--- src/rtl/frame_test_sequencer_if.sv ---
// Control/status and scrambler/checker signals of the frame loopback test sequencer.
// master = test-control + datapath side, slave = the sequencer itself.
interface frame_test_sequencer_if;
  logic        Start;
  logic        Abort;
  logic [15:0] FrameLen;
  logic [7:0]  GapLen;
  logic [7:0]  FrameCount;
  logic        DataWrong;
  logic        FrameStart;
  logic        DataOutEn;
  logic        Busy;
  logic        Done;
  logic        Pass;
  logic [15:0] ErrorCount;
  logic [7:0]  FramesSent;

  modport master (
    output Start, Abort, FrameLen, GapLen, FrameCount, DataWrong,
    input  FrameStart, DataOutEn, Busy, Done, Pass, ErrorCount, FramesSent
  );

  modport slave (
    input  Start, Abort, FrameLen, GapLen, FrameCount, DataWrong,
    output FrameStart, DataOutEn, Busy, Done, Pass, ErrorCount, FramesSent
  );
endinterface

--- src/rtl/frame_test_sequencer.sv ---
// Sequences seed pulse / enable windows for N frames, counts checker errors, reports verdict.
// All outputs registered (FrameStart one cycle after Start); no backpressure, Abort returns to IDLE next edge.
module frame_test_sequencer (
  input  logic                   Clock,
  input  logic                   Reset,
  frame_test_sequencer_if.slave  io_bus
);

  typedef enum logic [2:0] {
    S_IDLE, S_SEED, S_FRAME, S_GAP, S_DRAIN, S_DONE
  } state_t;

  state_t      r_state;
  logic [15:0] r_len_m1;
  logic [7:0]  r_gap;
  logic [7:0]  r_nframes;
  logic [15:0] r_cnt;
  logic        r_frame_start;
  logic        r_data_out_en;
  logic        r_busy;
  logic        r_done;
  logic        r_pass;
  logic [15:0] r_err_cnt;
  logic [7:0]  r_frames_sent;

  logic        w_count_err;
  logic [15:0] w_err_next;
  logic        w_cnt_zero;
  logic        w_last_frame;

  // DataWrong only counts while the datapath is in use (SEED..DRAIN)
  assign w_count_err  = io_bus.DataWrong &&
                        (r_state == S_SEED || r_state == S_FRAME ||
                         r_state == S_GAP  || r_state == S_DRAIN);
  assign w_err_next   = (w_count_err && r_err_cnt != 16'hFFFF) ? r_err_cnt + 16'd1 : r_err_cnt;
  assign w_cnt_zero   = (r_cnt == 16'd0);
  assign w_last_frame = ((r_frames_sent + 8'd1) == r_nframes);

  always_ff @(posedge Clock or negedge Reset) begin
    if (!Reset) begin
      r_state       <= S_IDLE;
      r_len_m1      <= 16'd0;
      r_gap         <= 8'd0;
      r_nframes     <= 8'd0;
      r_cnt         <= 16'd0;
      r_frame_start <= 1'b0;
      r_data_out_en <= 1'b0;
      r_busy        <= 1'b0;
      r_done        <= 1'b0;
      r_pass        <= 1'b0;
      r_err_cnt     <= 16'd0;
      r_frames_sent <= 8'd0;
    end else begin
      r_frame_start <= 1'b0;
      r_done        <= 1'b0;
      if (r_state != S_IDLE && io_bus.Abort) begin
        r_state       <= S_IDLE;
        r_data_out_en <= 1'b0;
        r_busy        <= 1'b0;
        r_pass        <= 1'b0;
      end else begin
        r_err_cnt <= w_err_next;
        case (r_state)
          S_IDLE: begin
            if (io_bus.Start && !io_bus.Abort) begin
              r_len_m1      <= (io_bus.FrameLen == 16'd0) ? 16'd0 : io_bus.FrameLen - 16'd1;
              r_gap         <= io_bus.GapLen;
              r_nframes     <= io_bus.FrameCount;
              r_err_cnt     <= 16'd0;
              r_frames_sent <= 8'd0;
              r_pass        <= 1'b0;
              r_busy        <= 1'b1;
              // An empty run still spends one DRAIN cycle so Done lands two cycles after Start
              if (io_bus.FrameCount == 8'd0) begin
                r_state <= S_DRAIN;
                r_cnt   <= 16'd0;
              end else begin
                r_state       <= S_SEED;
                r_frame_start <= 1'b1;
              end
            end
          end
          S_SEED: begin
            r_state       <= S_FRAME;
            r_cnt         <= r_len_m1;
            r_data_out_en <= 1'b1;
          end
          S_FRAME: begin
            if (w_cnt_zero) begin
              r_frames_sent <= r_frames_sent + 8'd1;
              r_data_out_en <= 1'b0;
              if (w_last_frame) begin
                r_state <= S_DRAIN;
                r_cnt   <= 16'd2;
              end else if (r_gap == 8'd0) begin
                r_state       <= S_SEED;
                r_frame_start <= 1'b1;
              end else begin
                r_state <= S_GAP;
                r_cnt   <= {8'd0, r_gap - 8'd1};
              end
            end else begin
              r_cnt <= r_cnt - 16'd1;
            end
          end
          S_GAP: begin
            if (w_cnt_zero) begin
              r_state       <= S_SEED;
              r_frame_start <= 1'b1;
            end else begin
              r_cnt <= r_cnt - 16'd1;
            end
          end
          S_DRAIN: begin
            if (w_cnt_zero) begin
              r_state <= S_DONE;
              r_done  <= 1'b1;
              r_pass  <= (w_err_next == 16'd0);
            end else begin
              r_cnt <= r_cnt - 16'd1;
            end
          end
          S_DONE: begin
            r_state <= S_IDLE;
            r_busy  <= 1'b0;
          end
          default: begin
            r_state <= S_IDLE;
            r_busy  <= 1'b0;
          end
        endcase
      end
    end
  end

  assign io_bus.FrameStart = r_frame_start;
  assign io_bus.DataOutEn  = r_data_out_en;
  assign io_bus.Busy       = r_busy;
  assign io_bus.Done       = r_done;
  assign io_bus.Pass       = r_pass;
  assign io_bus.ErrorCount = r_err_cnt;
  assign io_bus.FramesSent = r_frames_sent;

endmodule

--- src/flat_wrapper.sv ---
// flat-port wrapper written by rule: the top's interface ports become plain ports
module frame_test_sequencer_flat 
  (Clock, Reset, io_bus_Start, io_bus_Abort, io_bus_FrameLen, io_bus_GapLen, io_bus_FrameCount, io_bus_DataWrong, io_bus_FrameStart, io_bus_DataOutEn, io_bus_Busy, io_bus_Done, io_bus_Pass, io_bus_ErrorCount, io_bus_FramesSent);
  frame_test_sequencer_if io_bus_i ();
  input  logic Clock;
  input  logic Reset;
  input wire logic [$bits(io_bus_i.Start)-1:0] io_bus_Start;
  input wire logic [$bits(io_bus_i.Abort)-1:0] io_bus_Abort;
  input wire logic [$bits(io_bus_i.FrameLen)-1:0] io_bus_FrameLen;
  input wire logic [$bits(io_bus_i.GapLen)-1:0] io_bus_GapLen;
  input wire logic [$bits(io_bus_i.FrameCount)-1:0] io_bus_FrameCount;
  input wire logic [$bits(io_bus_i.DataWrong)-1:0] io_bus_DataWrong;
  output wire logic [$bits(io_bus_i.FrameStart)-1:0] io_bus_FrameStart;
  output wire logic [$bits(io_bus_i.DataOutEn)-1:0] io_bus_DataOutEn;
  output wire logic [$bits(io_bus_i.Busy)-1:0] io_bus_Busy;
  output wire logic [$bits(io_bus_i.Done)-1:0] io_bus_Done;
  output wire logic [$bits(io_bus_i.Pass)-1:0] io_bus_Pass;
  output wire logic [$bits(io_bus_i.ErrorCount)-1:0] io_bus_ErrorCount;
  output wire logic [$bits(io_bus_i.FramesSent)-1:0] io_bus_FramesSent;
  assign io_bus_i.Start = io_bus_Start;
  assign io_bus_i.Abort = io_bus_Abort;
  assign io_bus_i.FrameLen = io_bus_FrameLen;
  assign io_bus_i.GapLen = io_bus_GapLen;
  assign io_bus_i.FrameCount = io_bus_FrameCount;
  assign io_bus_i.DataWrong = io_bus_DataWrong;
  assign io_bus_FrameStart = io_bus_i.FrameStart;
  assign io_bus_DataOutEn = io_bus_i.DataOutEn;
  assign io_bus_Busy = io_bus_i.Busy;
  assign io_bus_Done = io_bus_i.Done;
  assign io_bus_Pass = io_bus_i.Pass;
  assign io_bus_ErrorCount = io_bus_i.ErrorCount;
  assign io_bus_FramesSent = io_bus_i.FramesSent;
  frame_test_sequencer u_core (.Clock(Clock), .Reset(Reset), .io_bus(io_bus_i));
endmodule
--- config.mk ---
export PLATFORM = asap7
export DESIGN_NAME = frame_test_sequencer_flat
export DESIGN_NICKNAME = d
export VERILOG_FILES = /design/src/rtl/frame_test_sequencer_if.sv /design/src/rtl/frame_test_sequencer.sv /design/src/flat_wrapper.sv
export SDC_FILE = /design/constraint.sdc
export NUM_CORES = 1
export LEC_CHECK = 0
export BUFFER_PORTS_ARGS = -buffer_cell BUFx2_ASAP7_75t_R
export CAP_MARGIN = 20
export CORE_ASPECT_RATIO = 0.5
export CORE_MARGIN = 1.2
export CORE_UTILIZATION = 40
export CORNER = BC
export DETAILED_ROUTE_END_ITERATION = 6
export HOLD_SLACK_MARGIN = 15.0
export PLACE_DENSITY = 0.61
export SETUP_SLACK_MARGIN = 10.0
export SLEW_MARGIN = 10
export SYNTH_ARGS = -nofsm -noshare
export SYNTH_HDL_FRONTEND = slang
export SYNTH_SLANG_ARGS = --single-unit
--- constraint.sdc ---
# times in ps, capacitances in fF
create_clock -name Clock -period 295 [get_ports Clock]
set_input_delay 0 -clock Clock [delete_from_list [all_inputs] [get_ports Clock]]
set_output_delay 0 -clock Clock [all_outputs]
set_load 0.5 [all_outputs]
--- asap7_excerpts/config.mk ---
# Excerpt of asap7/config.mk
# The design's config.mk overrides what is set with ?=.
export DONT_USE_CELLS          = *x1p*_ASAP7* *xp*_ASAP7*
export DONT_USE_CELLS          += SDF* ICG*
export PLACE_DENSITY ?= 0.60
export MIN_ROUTING_LAYER       ?= M2
export MIN_CLK_ROUTING_LAYER   ?= M4
export MAX_ROUTING_LAYER       ?= M7
--- asap7_excerpts/tech.lef ---
# Excerpt of asap7/lef/asap7_tech_1x_201209.lef
LAYER M2
  TYPE ROUTING ;
  DIRECTION HORIZONTAL ;
  WIDTH 0.018 ;
  PITCH 0.045 0.036 ;
END M2
LAYER M3
  TYPE ROUTING ;
  DIRECTION VERTICAL ;
  PITCH 0.036 ;
  WIDTH 0.018 ;
END M3
LAYER M4
  TYPE ROUTING ;
  DIRECTION HORIZONTAL ;
  PITCH 0.048 ;
  WIDTH 0.024 ;
END M4
LAYER M5
  TYPE ROUTING ;
  DIRECTION VERTICAL ;
  PITCH 0.048 ;
  WIDTH 0.024 ;
END M5
LAYER M6
  TYPE ROUTING ;
  DIRECTION HORIZONTAL ;
  PITCH 0.064 ;
  WIDTH 0.032 ;
END M6
LAYER M7
  TYPE ROUTING ;
  DIRECTION VERTICAL ;
  PITCH 0.064 ;
  WIDTH 0.032 ;
  TYPE ROUTING ;
  DIRECTION VERTICAL ;
END M7
# Excerpt of asap7/lef/asap7sc7p5t_28_R_1x_220121a.lef
SITE asap7sc7p5t
  CLASS CORE ;
  SIZE 0.054 BY 0.270 ;
END asap7sc7p5t
--- asap7_excerpts/setRC.tcl ---
# Excerpt of asap7/setRC.tcl
# Resistance in kohm and capacitance in fF, per um of wire. Final timing uses extracted values instead.
set_layer_rc -layer M2 -resistance 4.62311E-02 -capacitance 1.84542E-01
set_layer_rc -layer M3 -resistance 3.63251E-02 -capacitance 1.53955E-01
set_layer_rc -layer M4 -resistance 2.03083E-02 -capacitance 1.89434E-01
set_layer_rc -layer M5 -resistance 1.93005E-02 -capacitance 1.71593E-01
set_layer_rc -layer M6 -resistance 1.18619E-02 -capacitance 1.76146E-01
set_layer_rc -layer M7 -resistance 1.25311E-02 -capacitance 1.47030E-01
set_wire_rc -signal -resistance 3.23151E-02 -capacitance 1.73323E-01
set_wire_rc -clock -resistance 5.13971E-02 -capacitance 1.44549E-01
--- asap7_excerpts/cells.lib ---
/* Excerpt of the cell library that the flow read, with its values unchanged. It holds, for a
   selection of cell families, the type with the most total area after synthesis (run 1). It also
   covers part of the worst setup path after layout (run 1). Delay tables are given for some arcs of
   that path, cut to the rows and columns near its slews and loads. Units and nominal conditions,
   the same in each file, are given once. Other cells, attributes and tables are omitted. */
/* asap7/lib/NLDM/asap7sc7p5t_AO_RVT_FF_nldm_211120.lib.gz */
library (asap7sc7p5t_AO_RVT_FF_nldm_211120) {
  delay_model : table_lookup;
  capacitive_load_unit (1,ff);
  leakage_power_unit : "1pW";
  time_unit : "1ps";
  voltage_unit : "1V";
  nom_temperature : 0;
  nom_voltage : 0.77;
  operating_conditions (PVT_0P77V_0C) {
    process : 1;
    temperature : 0;
    voltage : 0.77;
  }
  cell (AO21x1_ASAP7_75t_R) {
    area : 0.08748;
    leakage_power () {
      value : 82.0151;
    }
    pin (Y) {
      direction : output;
      function : "(A1 * A2) + (B)";
    }
    pin (A1) {
      direction : input;
      capacitance : 0.620008;
      rise_capacitance : 0.620008;
      fall_capacitance : 0.611597;
    }
    pin (A2) {
      direction : input;
      capacitance : 0.634173;
      rise_capacitance : 0.634173;
      fall_capacitance : 0.634001;
    }
    pin (B) {
      direction : input;
      capacitance : 0.634463;
      rise_capacitance : 0.626818;
      fall_capacitance : 0.634463;
    }
  }
}
/* asap7/lib/NLDM/asap7sc7p5t_OA_RVT_FF_nldm_211120.lib.gz */
library (asap7sc7p5t_OA_RVT_FF_nldm_211120) {
  lu_table_template (delay_template_7x7_x1) {
    variable_1 : input_net_transition;
    variable_2 : total_output_net_capacitance;
  }
  cell (OA21x2_ASAP7_75t_R) {
    area : 0.10206;
    pin (Y) {
      direction : output;
      function : "(A1 * B) + (A2 * B)";
      timing () {
        related_pin : "A2";
        timing_sense : positive_unate;
        timing_type : combinational;
        cell_fall (delay_template_7x7_x1) {
          index_1 ("10, 20, 40");
          index_2 ("1.44, 2.88");
          values ( \
            "18.2879, 20.7219", \
            "21.2878, 23.7336", \
            "25.9783, 28.526" \
          );
        }
      }
    }
    pin (A1) {
      direction : input;
      capacitance : 0.618357;
      rise_capacitance : 0.61012;
      fall_capacitance : 0.618357;
    }
    pin (A2) {
      direction : input;
      capacitance : 0.64849;
      rise_capacitance : 0.64849;
      fall_capacitance : 0.648421;
    }
    pin (B) {
      direction : input;
      capacitance : 0.636321;
      rise_capacitance : 0.636321;
      fall_capacitance : 0.629252;
    }
  }
  cell (OAI22x1_ASAP7_75t_R) {
    area : 0.1458;
    leakage_power () {
      value : 120.078;
    }
    pin (Y) {
      direction : output;
      function : "(!A1 * !A2) + (!B1 * !B2)";
    }
    pin (A1) {
      direction : input;
      capacitance : 1.19764;
      rise_capacitance : 1.18129;
      fall_capacitance : 1.19764;
    }
    pin (A2) {
      direction : input;
      capacitance : 1.33519;
      rise_capacitance : 1.33519;
      fall_capacitance : 1.33423;
    }
    pin (B1) {
      direction : input;
      capacitance : 1.10439;
      rise_capacitance : 1.10301;
      fall_capacitance : 1.10439;
    }
    pin (B2) {
      direction : input;
      capacitance : 1.24926;
      rise_capacitance : 1.24926;
      fall_capacitance : 1.23281;
    }
  }
}
/* asap7/lib/NLDM/asap7sc7p5t_SIMPLE_RVT_FF_nldm_211120.lib.gz */
library (asap7sc7p5t_SIMPLE_RVT_FF_nldm_250407) {
  lu_table_template (delay_template_7x7) {
    variable_1 : input_net_transition;
    variable_2 : total_output_net_capacitance;
  }
  cell (AND5x2_ASAP7_75t_R) {
    area : 0.2916;
    pin (Y) {
      direction : output;
      function : "(A * B * C * D * E)";
      timing () {
        related_pin : "E";
        timing_sense : positive_unate;
        timing_type : combinational;
        cell_rise (delay_template_7x7) {
          index_1 ("20, 40");
          index_2 ("5.76, 11.52");
          values ( \
            "37.9501, 47.04", \
            "39.7124, 48.8193" \
          );
        }
      }
    }
    pin (A) {
      direction : input;
      capacitance : 1.08663;
      rise_capacitance : 1.08328;
      fall_capacitance : 1.08663;
    }
    pin (B) {
      direction : input;
      capacitance : 1.0386;
      rise_capacitance : 1.0386;
      fall_capacitance : 1.00759;
    }
    pin (C) {
      direction : input;
      capacitance : 1.07039;
      rise_capacitance : 1.07039;
      fall_capacitance : 1.03911;
    }
    pin (D) {
      direction : input;
      capacitance : 1.03709;
      rise_capacitance : 1.03709;
      fall_capacitance : 1.00225;
    }
    pin (E) {
      direction : input;
      capacitance : 1.02537;
      rise_capacitance : 1.02537;
      fall_capacitance : 0.990492;
    }
  }
  cell (NOR2x1_ASAP7_75t_R) {
    area : 0.08748;
    pin (Y) {
      direction : output;
      function : "(!A * !B)";
      timing () {
        related_pin : "A";
        timing_sense : negative_unate;
        timing_type : combinational;
        cell_fall (delay_template_7x7) {
          index_1 ("40, 80");
          index_2 ("1.44, 2.88");
          values ( \
            "16.8677, 21.8466", \
            "21.9238, 28.4973" \
          );
        }
      }
    }
    pin (A) {
      direction : input;
      capacitance : 1.08944;
      rise_capacitance : 1.05275;
      fall_capacitance : 1.08944;
    }
    pin (B) {
      direction : input;
      capacitance : 1.10419;
      rise_capacitance : 1.10419;
      fall_capacitance : 1.10223;
    }
  }
  cell (OR3x1_ASAP7_75t_R) {
    area : 0.08748;
    pin (Y) {
      direction : output;
      function : "(A) + (B) + (C)";
      timing () {
        related_pin : "C";
        timing_sense : positive_unate;
        timing_type : combinational;
        cell_fall (delay_template_7x7) {
          index_1 ("10, 20");
          index_2 ("5.76, 11.52, 23.04");
          values ( \
            "34.8433, 48.5186, 75.2448", \
            "36.5426, 50.231, 76.9363" \
          );
        }
      }
    }
    pin (A) {
      direction : input;
      capacitance : 0.653695;
      rise_capacitance : 0.653695;
      fall_capacitance : 0.652467;
    }
    pin (B) {
      direction : input;
      capacitance : 0.613187;
      rise_capacitance : 0.60146;
      fall_capacitance : 0.613187;
    }
    pin (C) {
      direction : input;
      capacitance : 0.646268;
      rise_capacitance : 0.633163;
      fall_capacitance : 0.646268;
    }
  }
}
/* asap7/lib/NLDM/asap7sc7p5t_SEQ_RVT_FF_nldm_220123.lib */
library (asap7sc7p5t_SEQ_RVT_FF_nldm_220123) {
  lu_table_template (delay_template_7x7) {
    variable_1 : input_net_transition;
    variable_2 : total_output_net_capacitance;
  }
  cell (DFFASRHQNx1_ASAP7_75t_R) {
    area : 0.37908;
    leakage_power () {
      value : 190.671;
    }
    pin (QN) {
      direction : output;
      function : "IQN";
      timing () {
        related_pin : "CLK";
        timing_sense : non_unate;
        timing_type : rising_edge;
        cell_rise (delay_template_7x7) {
          index_1 ("10, 20, 40");
          index_2 ("2.88, 5.76");
          values ( \
            "47.8334, 57.5094", \
            "50.5411, 60.2201", \
            "54.4694, 64.1477" \
          );
        }
      }
    }
    pin (CLK) {
      direction : input;
      capacitance : 0.503152;
      rise_capacitance : 0.503152;
      fall_capacitance : 0.502958;
    }
    pin (D) {
      direction : input;
      capacitance : 0.623429;
      rise_capacitance : 0.623429;
      fall_capacitance : 0.620511;
    }
    pin (RESETN) {
      direction : input;
      capacitance : 0.802909;
      rise_capacitance : 0.802909;
      fall_capacitance : 0.800303;
    }
    pin (SETN) {
      direction : input;
      capacitance : 1.16446;
      rise_capacitance : 1.16211;
      fall_capacitance : 1.16446;
    }
    ff (IQN,IQNN) {
      clear : "!SETN";
      clocked_on : "CLK";
      next_state : "!D";
      preset : "!RESETN";
    }
  }
}
# --- Word level (Yosys, flattened, before mapping) ---
# Cells that the tools add are included.
word_totals:
  romBits: 0
  wordCells: 105
  reg_bits: 80
  mem_bits_rw: 0
  latchBits: 0
  inputBits: 37
  output_inout_bits: 29
  memories: 0
classes:
  n_lt_le_gt_ge: 0
  muxes: 43
  shifts: 0
  n_eq_ne: 16
  multipliers: 0
  bitwise_logic: 1
  reduce_logical: 28
  addsub: 5
  n_div: 0
ops:
  columns: ["cell", "count"]
  rows:
  - ["$mux 16", 10]
  - ["$pmux 16 s4", 1]
  - ["$logic_not 16->1", 3]
  - ["$sub 16x1->16 const B", 2]
  - ["$mux 3", 7]
  - ["$add 16x1->16 const B", 1]
  - ["$logic_not 8->1", 2]
  - ["$mux 1", 16]
  - ["$mux 8", 2]
  - ["$ne 16x16->1 const B", 1]
  - ["$pmux 8 s2", 1]
  - ["$pmux 3 s5", 1]
  - ["$ne 3x2->1 const B", 3]
  - ["$reduce_bool 3->1", 3]
  - ["$add 8x1->8 const B", 1]
  - ["$eq 8x8->1", 1]
  - ["$ne 2x1->1 const B", 4]
  - ["$reduce_and 4->1", 2]
  - ["$sub 8x1->8 const B", 1]
  - ["$eq 3x2->1 const B", 2]
  - ["$pmux 1 s2", 3]
  - ["$reduce_and 3->1", 2]
  - ["$reduce_and 6->1", 1]
  - ["$logic_and 1x1->1", 4]
  - ["16 further kinds", 19]

# --- Longest topological paths before layout ---
# Gate-level depths: netlist (run 1).
depth:
  word_depth: 11
  depth_mapped: 10
  depth_no_buf: 7

# --- Least setup slack after synthesis (run 1) ---
# No wires, ideal clock.
synth_timing:
  kind: "reg-to-reg"
  start: "reg u_core.r_cnt[0]"
  end: "reg u_core.r_cnt[0]"
  setup_time_ps: 14.7
  path_stages_with_launch: 10
  path_buffers: 2
  slack_ps: 9.4
  arrival_ps: 270.9
  required_time_ps: 280.3
  synth_period_minus_slack_ps: 285.6
  cell_sequence: "DFFASRHQNx1 AND5x1 AND5x1 AND4x1 BUFx3 AND3x1 OAI21x1 NAND2x1 BUFx3 OA21x2"
synth_via:
  elab_chain_len: 3
  word_cells_on_any_way: 8
  cone_classes: "1 x add/sub; 2 x eq/ne; 3 x mux; 2 x reduce/logical"
synth_rtl:
  columns: ["element", "line", "rtl"]
  rows:
  - ["start, declared", "frame_test_sequencer.sv:17", "logic [15:0] r_cnt;"]
  - ["start signal, assigned", "frame_test_sequencer.sv:85", "r_cnt <= r_len_m1;"]
  - ["start signal, assigned", "frame_test_sequencer.sv:100", "r_cnt <= {8'd0, r_gap - 8'd1};"]
  - ["start signal, assigned", "frame_test_sequencer.sv:103", "r_cnt <= r_cnt - 16'd1;"]
  - ["$sub 16x1->16 or $logic_not 16->1 (tied branches)", null, null]
  - ["$mux 16, or another cell as far along", "frame_test_sequencer.sv:89", "if (w_cnt_zero) begin"]
  - ["$pmux 16 s4 or $reduce_and 6->1 (tied branches)", null, null]
# Parallel ways exist; a longest one is shown, timed or not. The select of a mux whose other input is x is not followed.
# A chain may end at the register's enable or synchronous reset.

# --- Worst setup path after layout (run 1) ---
layout_timing:
  start: "reg u_core.r_cnt[3]"
  end: "reg u_core.r_frames_sent[7], in the netlist u_core.io_bus.FramesSent[7]"
layout_via:
  elab_chain_len: 3
layout_rtl:
  columns: ["element", "line", "rtl"]
  rows:
  - ["$logic_not 16->1", "frame_test_sequencer.sv:36", "assign w_cnt_zero = (r_cnt == 16'd0);"]
  - ["$ne 2x1->1 (no source line)", null, null]
  - ["$reduce_and 4->1 (no source line)", null, null]
  - ["end signal, assigned", "frame_test_sequencer.sv:90", "r_frames_sent <= r_frames_sent + 8'd1;"]
  - ["end, declared", "frame_test_sequencer.sv:24", "logic [7:0] r_frames_sent;"]
# No other way between the ends.

# --- Use of the excerpt's cells after synthesis (run 1) ---
synth_cells_by_type:
  columns: ["cell_type", "count", "area_um2"]
  rows:
  - ["DFFASRHQNx1", 80, 30.326]
  - ["AO21x1", 72, 6.299]
  - ["OAI22x1", 24, 3.499]
  - ["NOR2x1", 34, 2.974]
  - ["OA21x2", 25, 2.552]
  - ["OR3x1", 11, 0.962]
  - ["AND5x2", 1, 0.292]
  - ["types not in the excerpt (34)", 331, 31.799]
  - ["all cells", 578, 78.703]

# --- Slew, load and delay along the final worst setup path (run 1) ---
# Loads are pin plus wire capacitance. Wire resistance can move a delay away from a plain table lookup.
layout_path_start:
  kind: "reg-to-reg"
  launch_clock_arrival_ps: 47.9
layout_arcs:
  columns: ["cell_type", "arc", "edges", "input_wire_delay_ps", "in_slew_ps", "output_load_fF", "cell_delay_ps", "t_out_ps"]
  rows:
  - ["DFFASRHQNx1", "CLK -> QN", "rise -> rise", 0.0, 18.1, 3.34, 51.5, 99.4]
  - ["AND5x2", "D -> Y", "rise -> rise", 0.2, 30.5, 4.06, 36.7, 136.3]
  - ["AND4x1", "D -> Y", "rise -> rise", 0.6, 20.2, 4.87, 36.5, 173.5]
  - ["AND5x2", "E -> Y", "rise -> rise", 0.2, 36.2, 10.55, 45.8, 219.5]
  - ["NOR2x1", "A -> Y", "rise -> fall", 2.7, 43.0, 1.61, 17.8, 239.9]
  - ["OR3x1", "C -> Y", "fall -> fall", 0.0, 19.6, 6.49, 37.6, 277.6]
  - ["OA21x2", "A2 -> Y", "fall -> fall", 1.4, 38.5, 1.22, 25.2, 304.2]
  - ["OAI22x1", "B1 -> Y", "fall -> rise", 0.1, 8.4, 0.77, 10.0, 314.2]
layout_path_end:
  arrival_ps: 314.3
  required_time_ps: 329.3
  slack_ps: 15.0

==> impl_metrics.csv, run 1 <==
group,metric,value,unit
yosys,syn_avg_cell_area,0.136,sq um
clock_tree,clk_path_buf_depth,2,
yosys,synth_top_cell_by_area,"DFFASRHQNx1",
clock_tree,path_clk_slew,19,ps
layout,layout_common_cells,"BUFx2, DFFASRHQNx1, TIEHIx1, AO21x1, INVx1",
routing,wl,1890,um
critical_path,worstReg2RegStart,"u_core.r_cnt[3]",
layout,fin_nets,939,
pwr,ir_drop,0.00508,V
clock_tree,clock-sinks,80,
pwr,leakagePower,54.9,nW
yosys,synth-seq-cells,80,
timing,finalSetupTns,0,ps
clock_tree,htree_levels,3,
place,io_buffers,65,
grt,grt_max_degree,50,
place,hpwl,1320,um
yosys,synth_warnings,1,
clock_tree,cts-root-buf,"BUFx4",
yosys,synth_flop_cell,"DFFASRHQNx1",
timing,period_share,94.9,%
floorplan,ioPinCount,66,
grt,overflow,0,
floorplan,rows,36,
clock_tree,tritoncts,"built",
place,gp_congestion,0.552,
floorplan,dieWidth,22.2,um
hold_path,hold_depth,7,
timing,rsz0062_at_grt,"no",
yosys,ys_top_cells_by_area,"DFFASRHQNx1, AO21x1, OAI22x1",
pwr,cellPowerDensity,22900,nW/um^2
yosys,syn_inst,578,
grt,grt.total_usage,8.56,%
yosys,async_reset_ff_share,100,%
timing,finalHoldViolCount,0,
floorplan,die_h,12.3,um
floorplan,initial_core_util,41.0,%
yosys,synth_cell_type_count,41,
timing,worst_pin_slew,121,ps
pwr,p_total,2.37,mW
critical_path,r2r_slack,15,ps
run_status,outcome,"finished clean",
timing,whs,16.5,ps
critical_path,arrival,314,ps
yosys,synth_seq_area_share,38.5,%
flow_run,max_cap_viol_count,0,
routing,first_iter_violations,158,
place,dpl-instance-area,89.9,sq um
clock_tree,cts_resized,0,
timing,min_period,280,ps
routing,ant_nets,0,
layout,drive_gt1_share,41.7,%
timing,fmax,3.57,GHz
critical_path,cp-start-kind,"flop",
routing,wl_per_cell,1.93,um
grt,grt_pass1_vias,6409,
timing,setup_violations,0,
floorplan,dieArea,274,sq um
hold_path,hold_end,"u_core.r_len_m1[13]",
clock_tree,cts_made_buffers,9,
timing,finalMaxSlewViolations,0,
layout,n_antenna_cell,0,
yosys,synth_area,78.7,sq um
critical_path,crit_path_end_kind,"flop",
timing,maxSlewHeadroom,62.2,%
hold_path,min-delay-path-class,"primary input to flop",
hold_path,hold_path.startpoint,"io_bus_FrameLen[13]",
yosys,synth_top_area_share,38.5,%
timing,fin_skew,3.86,ps
critical_path,timing.rr.end,"u_core.io_bus.FramesSent[7]",
routing,post-route-drc-count,0,
routing,num_vias,6761,
grt,grt_first_pass_wirelength,3100,um
critical_path,ff2ff_path_depth,7,
clock_tree,insertion_delay,50,ps
routing,drtPass1Iterations,4,
critical_path,worst_ep_required_time,329,ps
critical_path,worstSetupPathType,"flop to flop",
floorplan,core,192,sq um
layout,syn2layout_area_growth,31.5,%
layout,final_cell_area,104,sq um
layout,final_common_cell,"BUFx2",
critical_path,worstPathMaxFanout,10,
routing,vias_per_cell,6.91,
## how the worst max path moves through the flow
stage | start | to | slack (ps) | depth (start not counted)
2_1_floorplan | u_core.r_cnt[0] | u_core.r_cnt[0] | 15 | 9
3_3_place_gp | u_core.r_cnt[3] | u_core.io_bus.FramesSent[7] | 25 | 7
3_5_place_dp | u_core.r_cnt[3] | u_core.io_bus.FramesSent[7] | 20 | 7
5_1_grt | u_core.r_cnt[3] | u_core.io_bus.Pass | 10 | 8
6_report | u_core.r_cnt[3] | u_core.io_bus.FramesSent[7] | 15 | 7
4_1_cts | u_core.r_cnt[3] | u_core.io_bus.FramesSent[7] | 15 | 7
## power by group
part / switching (mW) / total [mW] / leakage, nW / internal [mW]
clock: 0.151 / 0.255 / 1.17 / 0.105
combinational: 0.628 / 1.33 / 44.8 / 0.697
sequential: 0.183 / 0.793 / 8.93 / 0.610
total: 0.962 / 2.37 / 54.9 / 1.41
## registers in the layout, indices dropped and copies added, names as in the netlist
| signal | count |
|---|---|
| u_core.r_cnt | 16 |
| u_core.io_bus.DataOutEn | 1 |
| u_core.r_state | 3 |
| u_core.io_bus.Pass | 1 |
| u_core.r_len_m1 | 16 |
| u_core.io_bus.Done | 1 |
| u_core.io_bus.Busy | 1 |
| u_core.io_bus.FramesSent | 8 |
| u_core.io_bus.ErrorCount | 16 |
| u_core.r_gap | 8 |
| u_core.r_nframes | 8 |
| u_core.io_bus.FrameStart | 1 |
## worst max-delay path, cell delays in order, from the launching register on
cell	delay (ps)
DFFASRHQNx1	51
AND5x2	37
AND4x1	37
AND5x2	46
NOR2x1	18
OR3x1	38
OA21x2	25
OAI22x1	10
## stage by stage
| step | instances | utilization (%) | setup WS, ps |
|---|---|---|---|
| 2_1_floorplan | 657 | - | 15.5 |
| 3_3_place_gp | 797 | 46.8 | 24.5 |
| 3_5_place_dp | 797 | 46.8 | 20.0 |
| 4_1_cts | 975 | 53.8 | 14.8 |
| 5_1_grt | 978 | 53.9 | 10.2 |
| 6_report | 978 | 53.9 | 15.0 |
## cell families after synthesis
family / count (synthesis) / synth area share, %
flops: 80 / 38.5
compound gates: 190 / 26.7
other cells: 1 / 0.0556
simple gates: 184 / 22.6
xor+xnor: 27 / 5.50
fa+ha+maj: 1 / 0.167
buf+inv: 95 / 6.48
## synth_stat cells, drive strengths merged, types with 2 or more instances
cell type	instances
NOR2	34
AND3	26
NAND3	3
INV	66
NAND2	24
OA211	4
AO21	72
OR5	5
AO32	14
AO22	8
OR3	15
BUF	29
OA21	25
OR4	17
OR2	13
OAI22	24
OAI21	23
AND2	19
AND4	17
AOI21	12
AND5	9
NOR3	2
XOR2	12
XNOR2	15
DFFASRHQN	80
AOI22	2
## metal layers
layer | global-route usage (%) | wire length [um] | vias up
M7 | 0 | 0 | -
M6 | 0 | 0 | 0
M5 | 1.54 | 47 | 0
M4 | 2.12 | 159 | 60
M3 | 17.7 | 925 | 386
M2 | 20.1 | 759 | 3685
M1 | - | - | 2630
## layout make-up
type                    instances  area [sq um]
multi-input cells             402          43.4
clock inverters                 5         0.379
well taps                      72          2.10
repair buffers                263          19.8
inverters                      66          2.89
flip-flops and latches         80          30.3
fillers                      1042          88.6
clock buffers                  10          1.15
tie cells                      80          3.50
## repair_timing
action	CTS	global route
hold buffers	163	2
setup buffers	0	1
endpoints found under the hold margin	84	1
endpoints found under the setup margin	0	2
Power figures use the tool's default switching activity.
==> inputs of run 2 (changes only) <==
clock period = 280 ps   (was 295 ps; I/O delays follow)
==> impl_metrics.csv, run 2 (synthesis gave the netlist of run 1 again) <==
group,metric,value,unit
routing,m2_length,780,um
floorplan,rows,36,
pwr,swShare,40.3,%
critical_path,crit_path_end_kind,"flop",
timing,finalHoldViolCount,0,
pwr,cellPowerDensity,24200,nW/um^2
layout,multi_input_area,43.7,sq um
pwr,ir_drop,0.00544,V
layout,n_antenna_cell,0,
clock_tree,insertion_delay,50,ps
grt,grt_first_pass_wirelength,3160,um
layout,fillers,1074,
critical_path,ff2ff_path_depth,8,
timing,fmax,3.74,GHz
clock_tree,clk_path_buf_depth,2,
critical_path,worstReg2RegStart,"u_core.io_bus.FramesSent[1]",
routing,post-route-drc-count,0,
layout,fin_nets,949,
place,hpwl,1330,um
pwr,intPower,1.51,mW
layout,syn2layout_area_growth,33.2,%
timing,maxSlewHeadroom,67.6,%
layout,drive_gt1_share,42.9,%
critical_path,endpoint,"u_core.r_len_m1[14]",
routing,drtPass1Iterations,4,
floorplan,ioPinCount,66,
timing,worst_pin_slew,104,ps
layout,final_common_cell,"BUFx2",
floorplan,dieWidth,22.2,um
timing,setup_violations,0,
critical_path,arrival,303,ps
grt,grt.total_usage,8.74,%
flow_run,max_cap_viol_count,0,
critical_path,timing.rr.end,"u_core.r_cnt[4]",
clock_tree,clock-sinks,80,
routing,wl_m3,906,um
timing,min_period,267,ps
timing,whs,15.6,ps
routing,vias_per_cell,6.95,
routing,wl_per_cell,1.94,um
clock_tree,path_clk_slew,19,ps
clock_tree,htree_levels,3,
pwr,clkPwrFrac,10.9,%
critical_path,worstPathMaxFanout,5,
floorplan,core,192,sq um
critical_path,worstSetupPathType,"primary input to flop",
timing,rsz0062_at_grt,"no",
routing,wl_m4,170,um
timing,period_share,95.5,%
pwr,p_comb_share,56.6,%
grt,grt_pass1_vias,6529,
routing,wl,1920,um
routing,ant_nets,0,
place,gp_congestion,0.572,
clock_tree,tritoncts,"built",
floorplan,dieArea,274,sq um
routing,first_iter_violations,163,
place,io_buffers,65,
pwr,switchingPower,1.02,mW
hold_path,min-delay-path-class,"primary input to asynchronous set/reset pin",
critical_path,worst_ep_required_time,316,ps
place,dpl-instance-area,90.8,sq um
clock_tree,cts-root-buf,"BUFx4",
grt,grt_max_degree,37,
timing,worst_slack,12.7,ps
layout,final_cell_area,105,sq um
timing,finalMaxSlewViolations,0,
pwr,p_total,2.53,mW
critical_path,cp-start-kind,"primary input",
floorplan,die_h,12.3,um
critical_path,crit_path_start,"io_bus_FrameLen[0]",
grt,overflow,0,
layout,seq_area,30.3,sq um
layout,layout_common_cells,"BUFx2, DFFASRHQNx1, TIEHIx1, AO21x1, INVx1",
critical_path,r2r_slack,15,ps
clock_tree,cts_made_buffers,9,
timing,finalSetupTns,0,ps
pwr,seq_power_share,32.4,%
run_status,outcome,"finished clean",
timing,fin_skew,4.09,ps
routing,num_vias,6871,
place,preCtsSetupSlack,16.5,ps
floorplan,initial_core_util,41.0,%
pwr,leakagePower,56.3,nW
## run 2: changes by cell type in the layout (fill, tap and decap cells not counted)
cell and change:
NAND2x1 -1, OR5x2 +1, NAND2x2 +1, BUFx2 +2
OR3x2 +1, BUFx3 +9, INVx4 +2, AND5x2 +1
BUFx4f +1, INVx3 -3, OR3x1 -1, AND5x1 -1
OR5x1 -1
## run 2: per-layer routing
layer | part of all wire (%) | GRT usage (%) | up-vias
M7 | 0 | 0 | -
M6 | 0.052 | 0 | 0
M5 | 2.9 | 1.91 | 2
M4 | 8.9 | 2.29 | 54
M3 | 47 | 17.2 | 416
M2 | 41 | 21.1 | 3748
M1 | - | - | 2651
## run 2: power groups by stage
| stage | registers, mW | logic (mW) | clock network [mW] |
|---|---|---|---|
| 2_1_floorplan | 0.833 | 1.03 | 0 |
| 3_3_place_gp | 0.831 | 1.27 | 0 |
| 3_5_place_dp | 0.834 | 1.27 | 0 |
| 4_1_cts | 0.822 | 1.42 | 0.281 |
| 5_1_grt | 0.835 | 1.50 | 0.295 |
| 6_report | 0.822 | 1.43 | 0.277 |
## run 2: worst min-delay path by stage
| stage | from | end | slack [ps] | cells after the start |
|---|---|---|---|---|
| 2_1_floorplan | Reset | u_core.io_bus.Busy | -17 | 0 |
| 3_3_place_gp | io_bus_FrameLen[0] | u_core.r_len_m1[0] | 13 | 2 |
| 3_5_place_dp | io_bus_FrameLen[0] | u_core.r_len_m1[0] | 13 | 2 |
| 4_1_cts | io_bus_FrameLen[7] | u_core.r_len_m1[7] | 15 | 7 |
| 5_1_grt | io_bus_FrameLen[7] | u_core.r_len_m1[7] | 16 | 7 |
| 6_report | Reset | u_core.r_nframes[2] | 16 | 6 |
## run 2: through the flow
step	utilization, %	cells
6_report	54.6	989
5_1_grt	54.6	989
4_1_cts	54.4	986
3_5_place_dp	47.2	805
3_3_place_gp	47.2	805
2_1_floorplan	-	657
## run 2: what timing repair did
| action | CTS | global route |
|---|---|---|
| resized for setup | 0 | 3 |
| setup buffers | 0 | 3 |
| setup endpoints to repair | 0 | 21 |
| hold buffers | 165 | 0 |
| hold endpoints to repair | 110 | 0 |
## run 2: area by class of cell
class | count | area share [%]
clock buffer | 12 | 1.24
timing repair buffer | 273 | 19.7
clock inverter | 4 | 0.320
multi-input combinational | 402 | 41.7
inverter | 66 | 2.75
tap | 72 | 2.00
tie | 80 | 3.34
sequential | 80 | 28.9
## run 2: worst max-delay path: stages
cell     delay [ps]
BUFx2            11
BUFx2            12
BUFx2            12
BUFx2            12
BUFx2            19
OR5x1            40
OR4x2            39
OR5x1            43
OR3x2            31
OR3x4            34
AND3x1           13
BUFx2            14
AOI21x1           8
BUFx2            14
